<file path="src/rtl/mul_booth_seq_ctrl.sv">
// Sequential signed radix-4 (bit-pair) Booth multiplier with a start/busy/done
// handshake. One bit-pair of the multiplier is retired per clock, so a product
// takes WIDTH/2 iterations. The product appears on hi/lo only when it is final.
module mul_booth_seq_ctrl #(
    parameter int WIDTH = 32
) (
    input  logic             clock,
    input  logic             clear,
    input  logic             start,
    input  logic [WIDTH-1:0] Q,
    input  logic [WIDTH-1:0] M,
    output logic             busy,
    output logic             done,
    output logic [WIDTH-1:0] hi,
    output logic [WIDTH-1:0] lo
);

    localparam int PW    = 2 * WIDTH;
    localparam int ITERS = WIDTH / 2;
    localparam int CW    = $clog2(ITERS);

    typedef enum logic [1:0] {
        IDLE = 2'd0,
        RUN  = 2'd1,
        DONE = 2'd2
    } state_t;

    state_t          state;
    state_t          nxt;
    logic [WIDTH:0]  qsh;
    logic [PW-1:0]   msh;
    logic [PW-1:0]   acc;
    logic [PW-1:0]   addend;
    logic [PW-1:0]   sum;
    logic [CW-1:0]   cnt;
    logic            lastiter;

    assign lastiter = (cnt == CW'(ITERS - 1));
    assign busy     = (state == RUN);
    assign done     = (state == DONE);

    // Next-state logic; start is honoured only from IDLE or DONE.
    always_comb begin
        nxt = state;
        case (state)
            IDLE:    if (start) nxt = RUN;
            RUN:     if (lastiter) nxt = DONE;
            DONE:    nxt = start ? RUN : IDLE;
            default: nxt = IDLE;
        endcase
    end

    // Booth recoding of the current triplet into an addend at full product
    // width, so that -M and 2M of the most negative multiplicand cannot overflow.
    always_comb begin
        addend = '0;
        case (qsh[2:0])
            3'b001, 3'b010: addend = msh;
            3'b011:         addend = msh << 1;
            3'b100:         addend = -(msh << 1);
            3'b101, 3'b110: addend = -msh;
            default:        addend = '0;
        endcase
        sum = acc + addend;
    end

    // State register and datapath: the multiplier shifts right and the
    // sign-extended multiplicand shifts left by one bit-pair per iteration.
    always_ff @(posedge clock) begin
        if (clear) begin
            state <= IDLE;
            qsh   <= '0;
            msh   <= '0;
            acc   <= '0;
            cnt   <= '0;
            hi    <= '0;
            lo    <= '0;
        end else begin
            state <= nxt;
            case (state)
                IDLE, DONE: begin
                    if (start) begin
                        qsh <= {Q, 1'b0};
                        msh <= {{WIDTH{M[WIDTH-1]}}, M};
                        acc <= '0;
                        cnt <= '0;
                    end
                end
                RUN: begin
                    acc <= sum;
                    qsh <= qsh >> 2;
                    msh <= msh << 2;
                    cnt <= cnt + 1'b1;
                    if (lastiter) begin
                        hi <= sum[PW-1:WIDTH];
                        lo <= sum[WIDTH-1:0];
                    end
                end
                default: ;
            endcase
        end
    end

endmodule

</file>
<file path="config.mk">
export PLATFORM = asap7
export DESIGN_NAME = mul_booth_seq_ctrl
export DESIGN_NICKNAME = d
export VERILOG_FILES = /design/src/rtl/mul_booth_seq_ctrl.sv
export SDC_FILE = /design/constraint.sdc
export NUM_CORES = 1
export LEC_CHECK = 0
export ABC_AREA = 1
export BUFFER_PORTS_ARGS = -buffer_cell BUFx2_ASAP7_75t_R
export CAP_MARGIN = 20
export CORE_MARGIN = 1
export CORE_UTILIZATION = 40
export CORNER = TC
export DETAILED_ROUTE_END_ITERATION = 10
export PLACE_DENSITY = 0.67
export SLEW_MARGIN = 10
export SYNTH_ARGS = -nofsm -noshare
export SYNTH_HDL_FRONTEND = slang
export SYNTH_SLANG_ARGS = --single-unit
</file>
<file path="constraint.sdc">
# times in ps, capacitances in fF
create_clock -name clock -period 1395 [get_ports clock]
set_clock_uncertainty 5 [all_clocks]
set_input_delay 279 -clock clock [delete_from_list [all_inputs] [get_ports clock]]
set_output_delay 279 -clock clock [all_outputs]
set_load 3 [all_outputs]
</file>
==> impl_metrics.toml, run 1 <==
[clock_tree]
root_buffer = "BUFx8"
cts_resized = 0
clkSinkCount = 231
cts_max_level = 1
clk_latency_ps = 90
clk_path_buf_depth = 3
cts_setup_buffers = 0
cts_tree = "done"
path_clk_slew_ps = 15
cts-hold-fix-buffers = 0
cts_buffers = 16

[critical_path]
endpoint_kind = "register"
cp_data_required_time_ps = 1456
cp_data_arrival_time_ps = 843
critical_path_class = "register to register"
worstPathMaxFanout = 55
startpoint_type = "register"

[timing]
max_freq_ghz = 1.28
tightest_slew_ps = 273
fin_crit_ps = 782
holdWs_ps = 61.0
slew_violations = 0
period_share_pct = 56.1
fin_ws_ps = 613
slew_headroom_pct = 14.6
hold_violations = 0
setup-tns-final_ps = 0
setup_viol = 0
rsz0062_at_grt = "no"

[grt]
track_usage_pct = 10.3
grt_pass1_vias = 21400
gr-total-overflow = 0
grt_max_degree = 126
grt_pass1_wl_um = 12300

[logic_synthesis]
yosysUniqueCellTypes = 41
yosysWarningCount = 1
synth_area_per_cell_um2 = 0.111
ys_seq_area_share_pct = 20.4
mappedNetlistArea_um2 = 331
synthTopCellsByArea = "DFFHQNx1 20%, NAND2x1 11%, AOI21x1 9.9%"
synth_nets = 3052
synth-seq-cells = 231
yosysTopAreaCellShare_pct = 20.4
postSynthCellCount = 2984
yosysTopAreaCell = "DFFHQNx1"

[floorplan]
coreArea_um2 = 822
dieWidth_um = 30.8
fp.dieH_um = 30.8
start_util_pct = 40.3
ios = 133
die-area_um2 = 947
rows = 106

[finish]
area_growth_pct = 4.94
nets = 3089
final_util_pct = 42.2
nFillCells = 4288
final_cell_mix = "438 x INVx1, 417 x NAND2x1, 327 x NOR2x1, 280 x AOI21x1, 230 x DFFHQNx1"
drive_gt1_share_pct = 22.4
layout_commonest_cell = "INVx1"
final_area_um2 = 347
antenna-diode-count = 0

[placement]
dp_hpwl_um = 6510
place_area_um2 = 340
place_ws_ps = 623
io_buffers = 132
gp_congestion = 0.622

[route]
via_per_inst = 7.56
drc = 0
wire_per_inst_um = 2.49
antenna_left = 0
drt-initial-drc-count = 513
dr.pass1.iters = 4
vias = 24900
drt-total-wl_um = 8220

[power]
ir_drop_uv = 820
power_density_nw_per_um2 = 1640
p_leak_nw = 322

[job]
maxCapViolations = 0

[min_path]
hold_path_class = "register to register"

[status]
outcome = "complete, no violations"
[sequential cells by signal, summed over array words and instances, names as in the netlist]
signal  cells
acc        64
cnt         4
hi         32
lo         32
msh        64
qsh        33
state       2
[Yosys cell counts]
master    instances
OR3x1            14
XOR2x1           11
NAND2x1         417
BUFx3             7
BUFx2           113
INVx1           442
AO32x1          106
DFFHQNx1        231
AND2x2          126
NOR2x1          327
AO22x1            1
AND2x4            4
AOI21x1         280
XOR2x2          122
AND4x1            1
FAx1              1
OA211x2           3
NOR3x1           21
OAI22x1          34
BUFx6f            1
INVx2            23
AO21x1          139
AOI22x1          11
NAND3x2           1
XNOR2x2           9
AOI221x1          1
AOI211x1          1
AO221x1           7
BUFx4             2
OAI21x1         196
OR2x2             8
NAND3x1          67
BUFx4f            1
NAND2x2          47
MAJx2             4
AND3x1           47
NOR2x2           29
BUFx5             5
OR4x1             2
OA21x2          120
INVx3             2
[final timing paths]
kind | to | cells after the start | slack [ps] | from
max | acc[62]$_SDFFE_PP0P_ | 20 | 613 | qsh[1]$_SDFFE_PP0P_
min | cnt[1]$_SDFFE_PP0P_ | 1 | 61 | cnt[1]$_SDFFE_PP0P_
max reg2reg | acc[62]$_SDFFE_PP0P_ | 20 | 613 | qsh[1]$_SDFFE_PP0P_
min reg2reg | cnt[1]$_SDFFE_PP0P_ | 1 | 61 | cnt[1]$_SDFFE_PP0P_
[per-stage QoR]
stage / std cells / power (mW)
3_3_place_gp: 3268 / 0.399
3_5_place_dp: 3268 / 0.400
4_1_cts: 3296 / 0.569
2_1_floorplan: 2984 / 0.378
6_report: 3297 / 0.569
5_1_grt: 3297 / 0.584
[area by class of cell]
| class | instances | area, µm² | share of cell area, % |
|---|---|---|---|
| clock buffers | 25 | 6.40 | 1.84 |
| clock inverters | 3 | 0.467 | 0.134 |
| inverters | 467 | 20.9 | 6.03 |
| multi-input cells | 2157 | 233 | 67.1 |
| flip-flops and latches | 231 | 67.4 | 19.4 |
| well taps | 266 | 7.76 | 2.23 |
| repair buffers | 148 | 11.5 | 3.31 |
[critical path, stage by stage, from the launching register on]
cell and delay, ps:
DFFHQNx1 67, XOR2x2 104, AND2x2 43, BUFx3 91
INVx1 25, BUFx3 52, NOR2x1 30, NOR2x1 27
XOR2x2 42, NOR2x1 17, NAND2x1 26, INVx1 19
NAND2x1 21, INVx1 13, NOR2x1 23, NOR2x1 23
OAI21x1 32, NOR2x1 22, NOR3x1 22, OAI21x1 13
AOI21x1 17
[routing by layer]
| metal | vias to the layer above | global-route usage, % | wire length [µm] |
|---|---|---|---|
| M1 | 9755 | - | - |
| M2 | 13600 | 28.0 | 3570 |
| M3 | 1508 | 18.9 | 3630 |
| M4 | 90 | 2.36 | 904 |
| M5 | 2 | 0.875 | 111 |
| M6 | 0 | 0 | 2 |
| M7 | - | 0 | 0 |
[kinds of logic (layout without fill, tap and decap cells)]
kind of cell	after synthesis	after routing	synth area share, %
and+or+nand+nor	1111	1111	32.8
AOI/OAI and AO/OA	899	899	30.4
buffers and inverters	596	643	9.28
DFF	231	231	20.4
xor gates and xnor gates	142	142	6.93
adders and majority gates	5	5	0.220
[power breakdown]
part / internal [mW] / switching (mW)
clock: 0.0962 / 0.0774
sequential: 0.208 / 0.00995
combinational: 0.0639 / 0.113
total: 0.368 / 0.201
Note: power is estimated with default switching activity, not from simulation.
==> run 2, diff against run 1 <==
--- a/config.mk
+++ b/config.mk
@@ -5,7 +5,7 @@
 export SDC_FILE = /design/constraint.sdc
 export NUM_CORES = 1
 export LEC_CHECK = 0
-export ABC_AREA = 1
+export ABC_AREA = 0
 export BUFFER_PORTS_ARGS = -buffer_cell BUFx2_ASAP7_75t_R
 export CAP_MARGIN = 20
 export CORE_MARGIN = 1
==> constraint.sdc (replaced) <==
# times in ps, capacitances in fF
create_clock -name clock -period 740 [get_ports clock]
set_clock_uncertainty 5 [all_clocks]
set_input_delay 148 -clock clock [delete_from_list [all_inputs] [get_ports clock]]
set_output_delay 148 -clock clock [all_outputs]
set_load 3 [all_outputs]
==> impl_metrics.toml, run 2 <==
[timing]
fin_crit_ps = 687
slew_violations = 0
hold_violations = 0
setup_viol = 0
period_share_pct = 92.8
slew_headroom_pct = 25.8
tightest_slew_ps = 237
setup-tns-final_ps = 0
rsz0062_at_grt = "no"
max_freq_ghz = 1.46
fin_ws_ps = 53.2

[clock_tree]
cts-hold-fix-buffers = 0
cts_resized = 0
root_buffer = "BUFx8"
cts_setup_buffers = 0
cts_tree = "done"
cts_buffers = 16
clkSinkCount = 231
path_clk_slew_ps = 16
clk_latency_ps = 89
clk_path_buf_depth = 3
cts_max_level = 1

[logic_synthesis]
yosysUniqueCellTypes = 52
ys_seq_area_share_pct = 21.5
synth_nets = 2647
synthTopCellsByArea = "DFFHQNx1 21%, OA21x2 6.1%, XNOR2x2 6.0%"
yosysWarningCount = 1
yosysTopAreaCellShare_pct = 21.5
mappedNetlistArea_um2 = 313
postSynthCellCount = 2579
synth-seq-cells = 231
async_flop_share_pct = 0
yosysTopAreaCell = "DFFHQNx1"
yosysMostFrequentCell = "DFFHQNx1"
synth_area_per_cell_um2 = 0.122
synth_top_cells_by_count = "231 x DFFHQNx1, 215 x AO21x1, 192 x INVx1"
synthFlopType = "DFFHQNx1"

[power]
pwr-share-clk_pct = 25.2
ir_drop_uv = 1590
p_sw_share_pct = 36.8
p_sw_uw = 457
p_seq_share_pct = 35.0
power_density_nw_per_um2 = 3790
combinationalPowerShare_pct = 39.7
p_leak_nw = 308
p_int_uw = 785

[route]
drt-total-wl_um = 8330
vias = 25600
wire_per_inst_um = 2.91
antenna_left = 0
drc = 0
drt-initial-drc-count = 803
via_per_inst = 8.98
dr.pass1.iters = 6

[grt]
grt_max_degree = 101
grt_pass1_wl_um = 12400
grt_pass1_vias = 22000
track_usage_pct = 10.6
gr-total-overflow = 0

[critical_path]
cp_cell_sequence = "AND5x2, AND3x1, AO21x1, XNOR2x2, OA211x2, XNOR2x1, OR4x1, OA21x2, OR5x1, OA211x2, OAI21x1, AO21x1, XNOR2x2, OA21x2"
worstPathMaxFanout = 13
cp_slowest_stage_delay_ps = 84
cp_num_buf_inv = 0
path_delay_family = "simple AND/OR/NAND/NOR gates"
cp_data_required_time_ps = 814
startpoint_type = "register"
endpoint_kind = "register"
critical_path_class = "register to register"
cp_slowest_cell = "DFFHQNx1"
cp_data_arrival_time_ps = 761

[finish]
largest_registers = "acc (64), msh (64), qsh (33)"
regArea_um2 = 67.4
final_cell_mix = "230 x DFFHQNx1, 214 x AO21x1, 190 x INVx1, 188 x OA21x2, 178 x AND2x2"
multi_input_area_um2 = 223
nFillCells = 3788
nets = 2657
finalNonFillerCells = 2857
antenna-diode-count = 0
drive_gt1_share_pct = 39.8
area_growth_pct = 4.41
layout_commonest_cell = "DFFHQNx1"

[floorplan]
start_util_pct = 40.4
ios = 133
fp.dieH_um = 30.0
rows = 103
dieWidth_um = 30.0
die-area_um2 = 900
coreArea_um2 = 776

[placement]
place_ws_ps = 69.2
dp_hpwl_um = 6490
placed_cells = 2829
io_buffers = 132
gp_congestion = 0.649

[status]
outcome = "complete, no violations"

[job]
maxCapViolations = 0

[min_path]
hold_path_class = "register to register"
run 2: cell count changes in the layout (fill, tap and decap cells not counted), sizes merged, moves of 75 or more:
cell	delta
NAND2	-315
AND4	+78
XOR2	-112
NOR2	-276
OR3	+75
OAI21	-169
AO21	+77
XNOR2	+112
AOI21	-237
OA211	+106
INV	-275
run 2: final timing paths:
path | slack, ps | startpoint | depth (start not counted) | endpoint
max reg2reg | 53 | msh[2]$_SDFFE_PP0P_ | 14 | hi[30]$_SDFFE_PP0P_
max | 53 | msh[2]$_SDFFE_PP0P_ | 14 | hi[30]$_SDFFE_PP0P_
min reg2reg | 48 | qsh[30]$_SDFFE_PP0P_ | 1 | qsh[28]$_SDFFE_PP0P_
min | 48 | qsh[30]$_SDFFE_PP0P_ | 1 | qsh[28]$_SDFFE_PP0P_
run 2: final cells by class:
class | count | area share [%]
flip-flops and latches | 231 | 20.6
well taps | 258 | 2.30
inverters | 192 | 2.58
clock buffers | 25 | 1.86
clock inverters | 3 | 0.160
multi-input cells | 1968 | 68.2
repair buffers | 180 | 4.33
run 2: routing by layer:
layer  wire (µm)  up-vias  global-route usage [%]
M7             0        -                       0
M6             1        0                       0
M5           264        2                    2.27
M4           997      220                    2.84
M3          3740     1978                    20.2
M2          3320    13900                    26.7
M1             -     9500                       -
run 2: power by group through the flow:
stage	sequential, mW	combinational [mW]	clock, mW
finish	0.435	0.493	0.313
global route	0.435	0.509	0.329
CTS	0.434	0.487	0.318
detailed placement	0.446	0.486	0
global placement	0.445	0.482	0
floorplan	0.431	0.443	0
run 2: cells by family (layout without fill, tap and decap cells):
kind of cell / count (synthesis) / after routing / share of synthesized area, %
AO/OA/AOI/OAI: 881 / 881 / 34.7
XOR/XNOR: 142 / 142 / 7.28
adder cells (fa/ha/maj): 45 / 45 / 1.91
buffers and inverters: 380 / 400 / 7.32
flip-flops: 231 / 231 / 21.5
AND/OR/NAND/NOR: 900 / 900 / 27.3
run 2: metrics by stage:
stage	power, mW	utilization [%]	hold WS (ps)	cell area, µm²
after floorplan	0.874	-	50.4	313
after global placement	0.927	41.3	46.7	321
after CTS	1.24	42.2	48.7	327
after detailed placement	0.932	41.3	48.0	321
after global routing	1.27	42.2	50.4	327
final	1.24	42.2	47.7	327
==> run 3, diff against run 2 <==
--- a/config.mk
+++ b/config.mk
@@ -9,10 +9,12 @@
 export BUFFER_PORTS_ARGS = -buffer_cell BUFx2_ASAP7_75t_R
 export CAP_MARGIN = 20
 export CORE_MARGIN = 1
-export CORE_UTILIZATION = 40
+export CORE_UTILIZATION = 60
 export CORNER = TC
 export DETAILED_ROUTE_END_ITERATION = 10
-export PLACE_DENSITY = 0.67
+export PLACE_DENSITY = 0.9
+export SETUP_SLACK_MARGIN = 50.0
+export SKIP_LAST_GASP = 1
 export SLEW_MARGIN = 10
 export SYNTH_ARGS = -nofsm -noshare
 export SYNTH_HDL_FRONTEND = slang
==> impl_metrics.toml, run 3 (synthesized netlist as in run 2, its figures left out) <==
[clock_tree]
clkSinkCount = 231
cts_tree = "done"
cts_buffers = 15
path_clk_slew_ps = 16
clk_path_buf_depth = 3
clk_latency_ps = 88
cts_max_level = 1
cts-hold-fix-buffers = 0
root_buffer = "BUFx8"
cts_setup_buffers = 0
cts_resized = 0

[floorplan]
die-area_um2 = 618
rows = 84
fp.dieH_um = 24.9
dieWidth_um = 24.9
ios = 133
coreArea_um2 = 517
start_util_pct = 60.7

[timing]
setup-tns-final_ps = 0
max_freq_ghz = 1.46
hold_violations = 0
slew_headroom_pct = 22.9
rsz0062_at_grt = "no"
period_share_pct = 92.7
fin_crit_ps = 686
setup_viol = 0
slew_violations = 0
tightest_slew_ps = 247

[route]
drt-initial-drc-count = 943
antenna_left = 0
vias = 26000
drc = 0
via_per_inst = 9.45
drt-total-wl_um = 7730
dr.pass1.iters = 4
wire_per_inst_um = 2.81

[grt]
track_usage_pct = 14.4
grt_pass1_wl_um = 11700
grt_pass1_vias = 22200
gr-total-overflow = 0
grt_max_degree = 101

[finish]
finalNonFillerCells = 2753
nFillCells = 2480
layout_commonest_cell = "DFFHQNx1"
area_growth_pct = 3.15
final_util_pct = 62.6
drive_gt1_share_pct = 39.6
antenna-diode-count = 0
largest_registers = "acc (64), msh (64), qsh (33)"
nets = 2647
final_cell_mix = "227 x DFFHQNx1, 214 x AO21x1, 190 x INVx1, 188 x OA21x2, 178 x AND2x2"

[placement]
io_buffers = 132
dp_hpwl_um = 5980
placed_cells = 2730
gp_congestion = 0.698

[power]
p_leak_nw = 306
ir_drop_uv = 1740
p_total_mw = 1.21
power_density_nw_per_um2 = 3740

[status]
outcome = "complete, no violations"

[critical_path]
endpoint_kind = "register"
cp_data_arrival_time_ps = 749
startpoint_type = "register"
cp_data_required_time_ps = 803
worstPathMaxFanout = 69
critical_path_class = "register to register"

[job]
maxCapViolations = 0

[min_path]
hold_path_class = "register to register"
[run 3: final cells by class]
class	instances	area (µm²)	share of cell area, %
sequential	231	67.4	20.8
inverter	192	8.44	2.61
timing repair buffer	171	13.4	4.14
tap	168	4.90	1.51
clock buffer	17	4.93	1.52
multi-input combinational	1968	223	69.0
clock inverter	6	1.04	0.320
[run 3: worst paths after layout]
| check | endpoint | cells past startpoint | slack (ps) | start |
|---|---|---|---|---|
| worst max-delay path | acc[61]$_SDFFE_PP0P_ | 14 | 54 | qsh[2]$_SDFFE_PP0P_ |
| worst min register to register | qsh[23]$_SDFFE_PP0P_ | 1 | 50 | qsh[25]$_SDFFE_PP0P_ |
| worst max register to register | acc[61]$_SDFFE_PP0P_ | 14 | 54 | qsh[2]$_SDFFE_PP0P_ |
| worst min-delay path | qsh[23]$_SDFFE_PP0P_ | 1 | 50 | qsh[25]$_SDFFE_PP0P_ |
[run 3: stage by stage]
step                      worst slack, ps  hold slack, ps  area [µm²]
after CTS                            65.7            50.0         323
after global placement               77.5            46.6         317
after detailed placement             69.9            48.1         317
after global routing                 51.0            50.8         323
after floorplan                       132            50.4         313
final                                53.7            50.1         323
[run 3: routing by layer]
| layer | track usage, % | vias up | part of all wire (%) | wire (µm) |
|---|---|---|---|---|
| M2 | 34.5 | 13600 | 34 | 2620 |
| M5 | 2.76 | 10 | 3.0 | 233 |
| M6 | 0 | 0 | 0.18 | 14 |
| M3 | 28.5 | 2660 | 47 | 3600 |
| M1 | - | 9474 | - | - |
| M4 | 4.05 | 268 | 16 | 1270 |
| M7 | 0 | - | 0 | 0 |
[run 3: worst max-delay path, cell delays in order (launching register included)]
cell,delay (ps)
DFFHQNx2,63
BUFx6f,33
NAND2x1,108
BUFx3,45
OA222x2,35
AND3x1,30
AND2x2,26
XNOR2x2,52
OR5x1,59
OR3x1,36
AO21x1,23
OA211x2,39
XOR2x2,31
OA21x2,25
OAI21x1,12
[run 3: power by group]
part | leakage (nW) | total (mW) | internal [mW] | switching (mW)
registers | 51.4 | 0.435 | 0.400 | 0.0342
logic | 246 | 0.490 | 0.210 | 0.280
clock network | 8.46 | 0.285 | 0.146 | 0.139
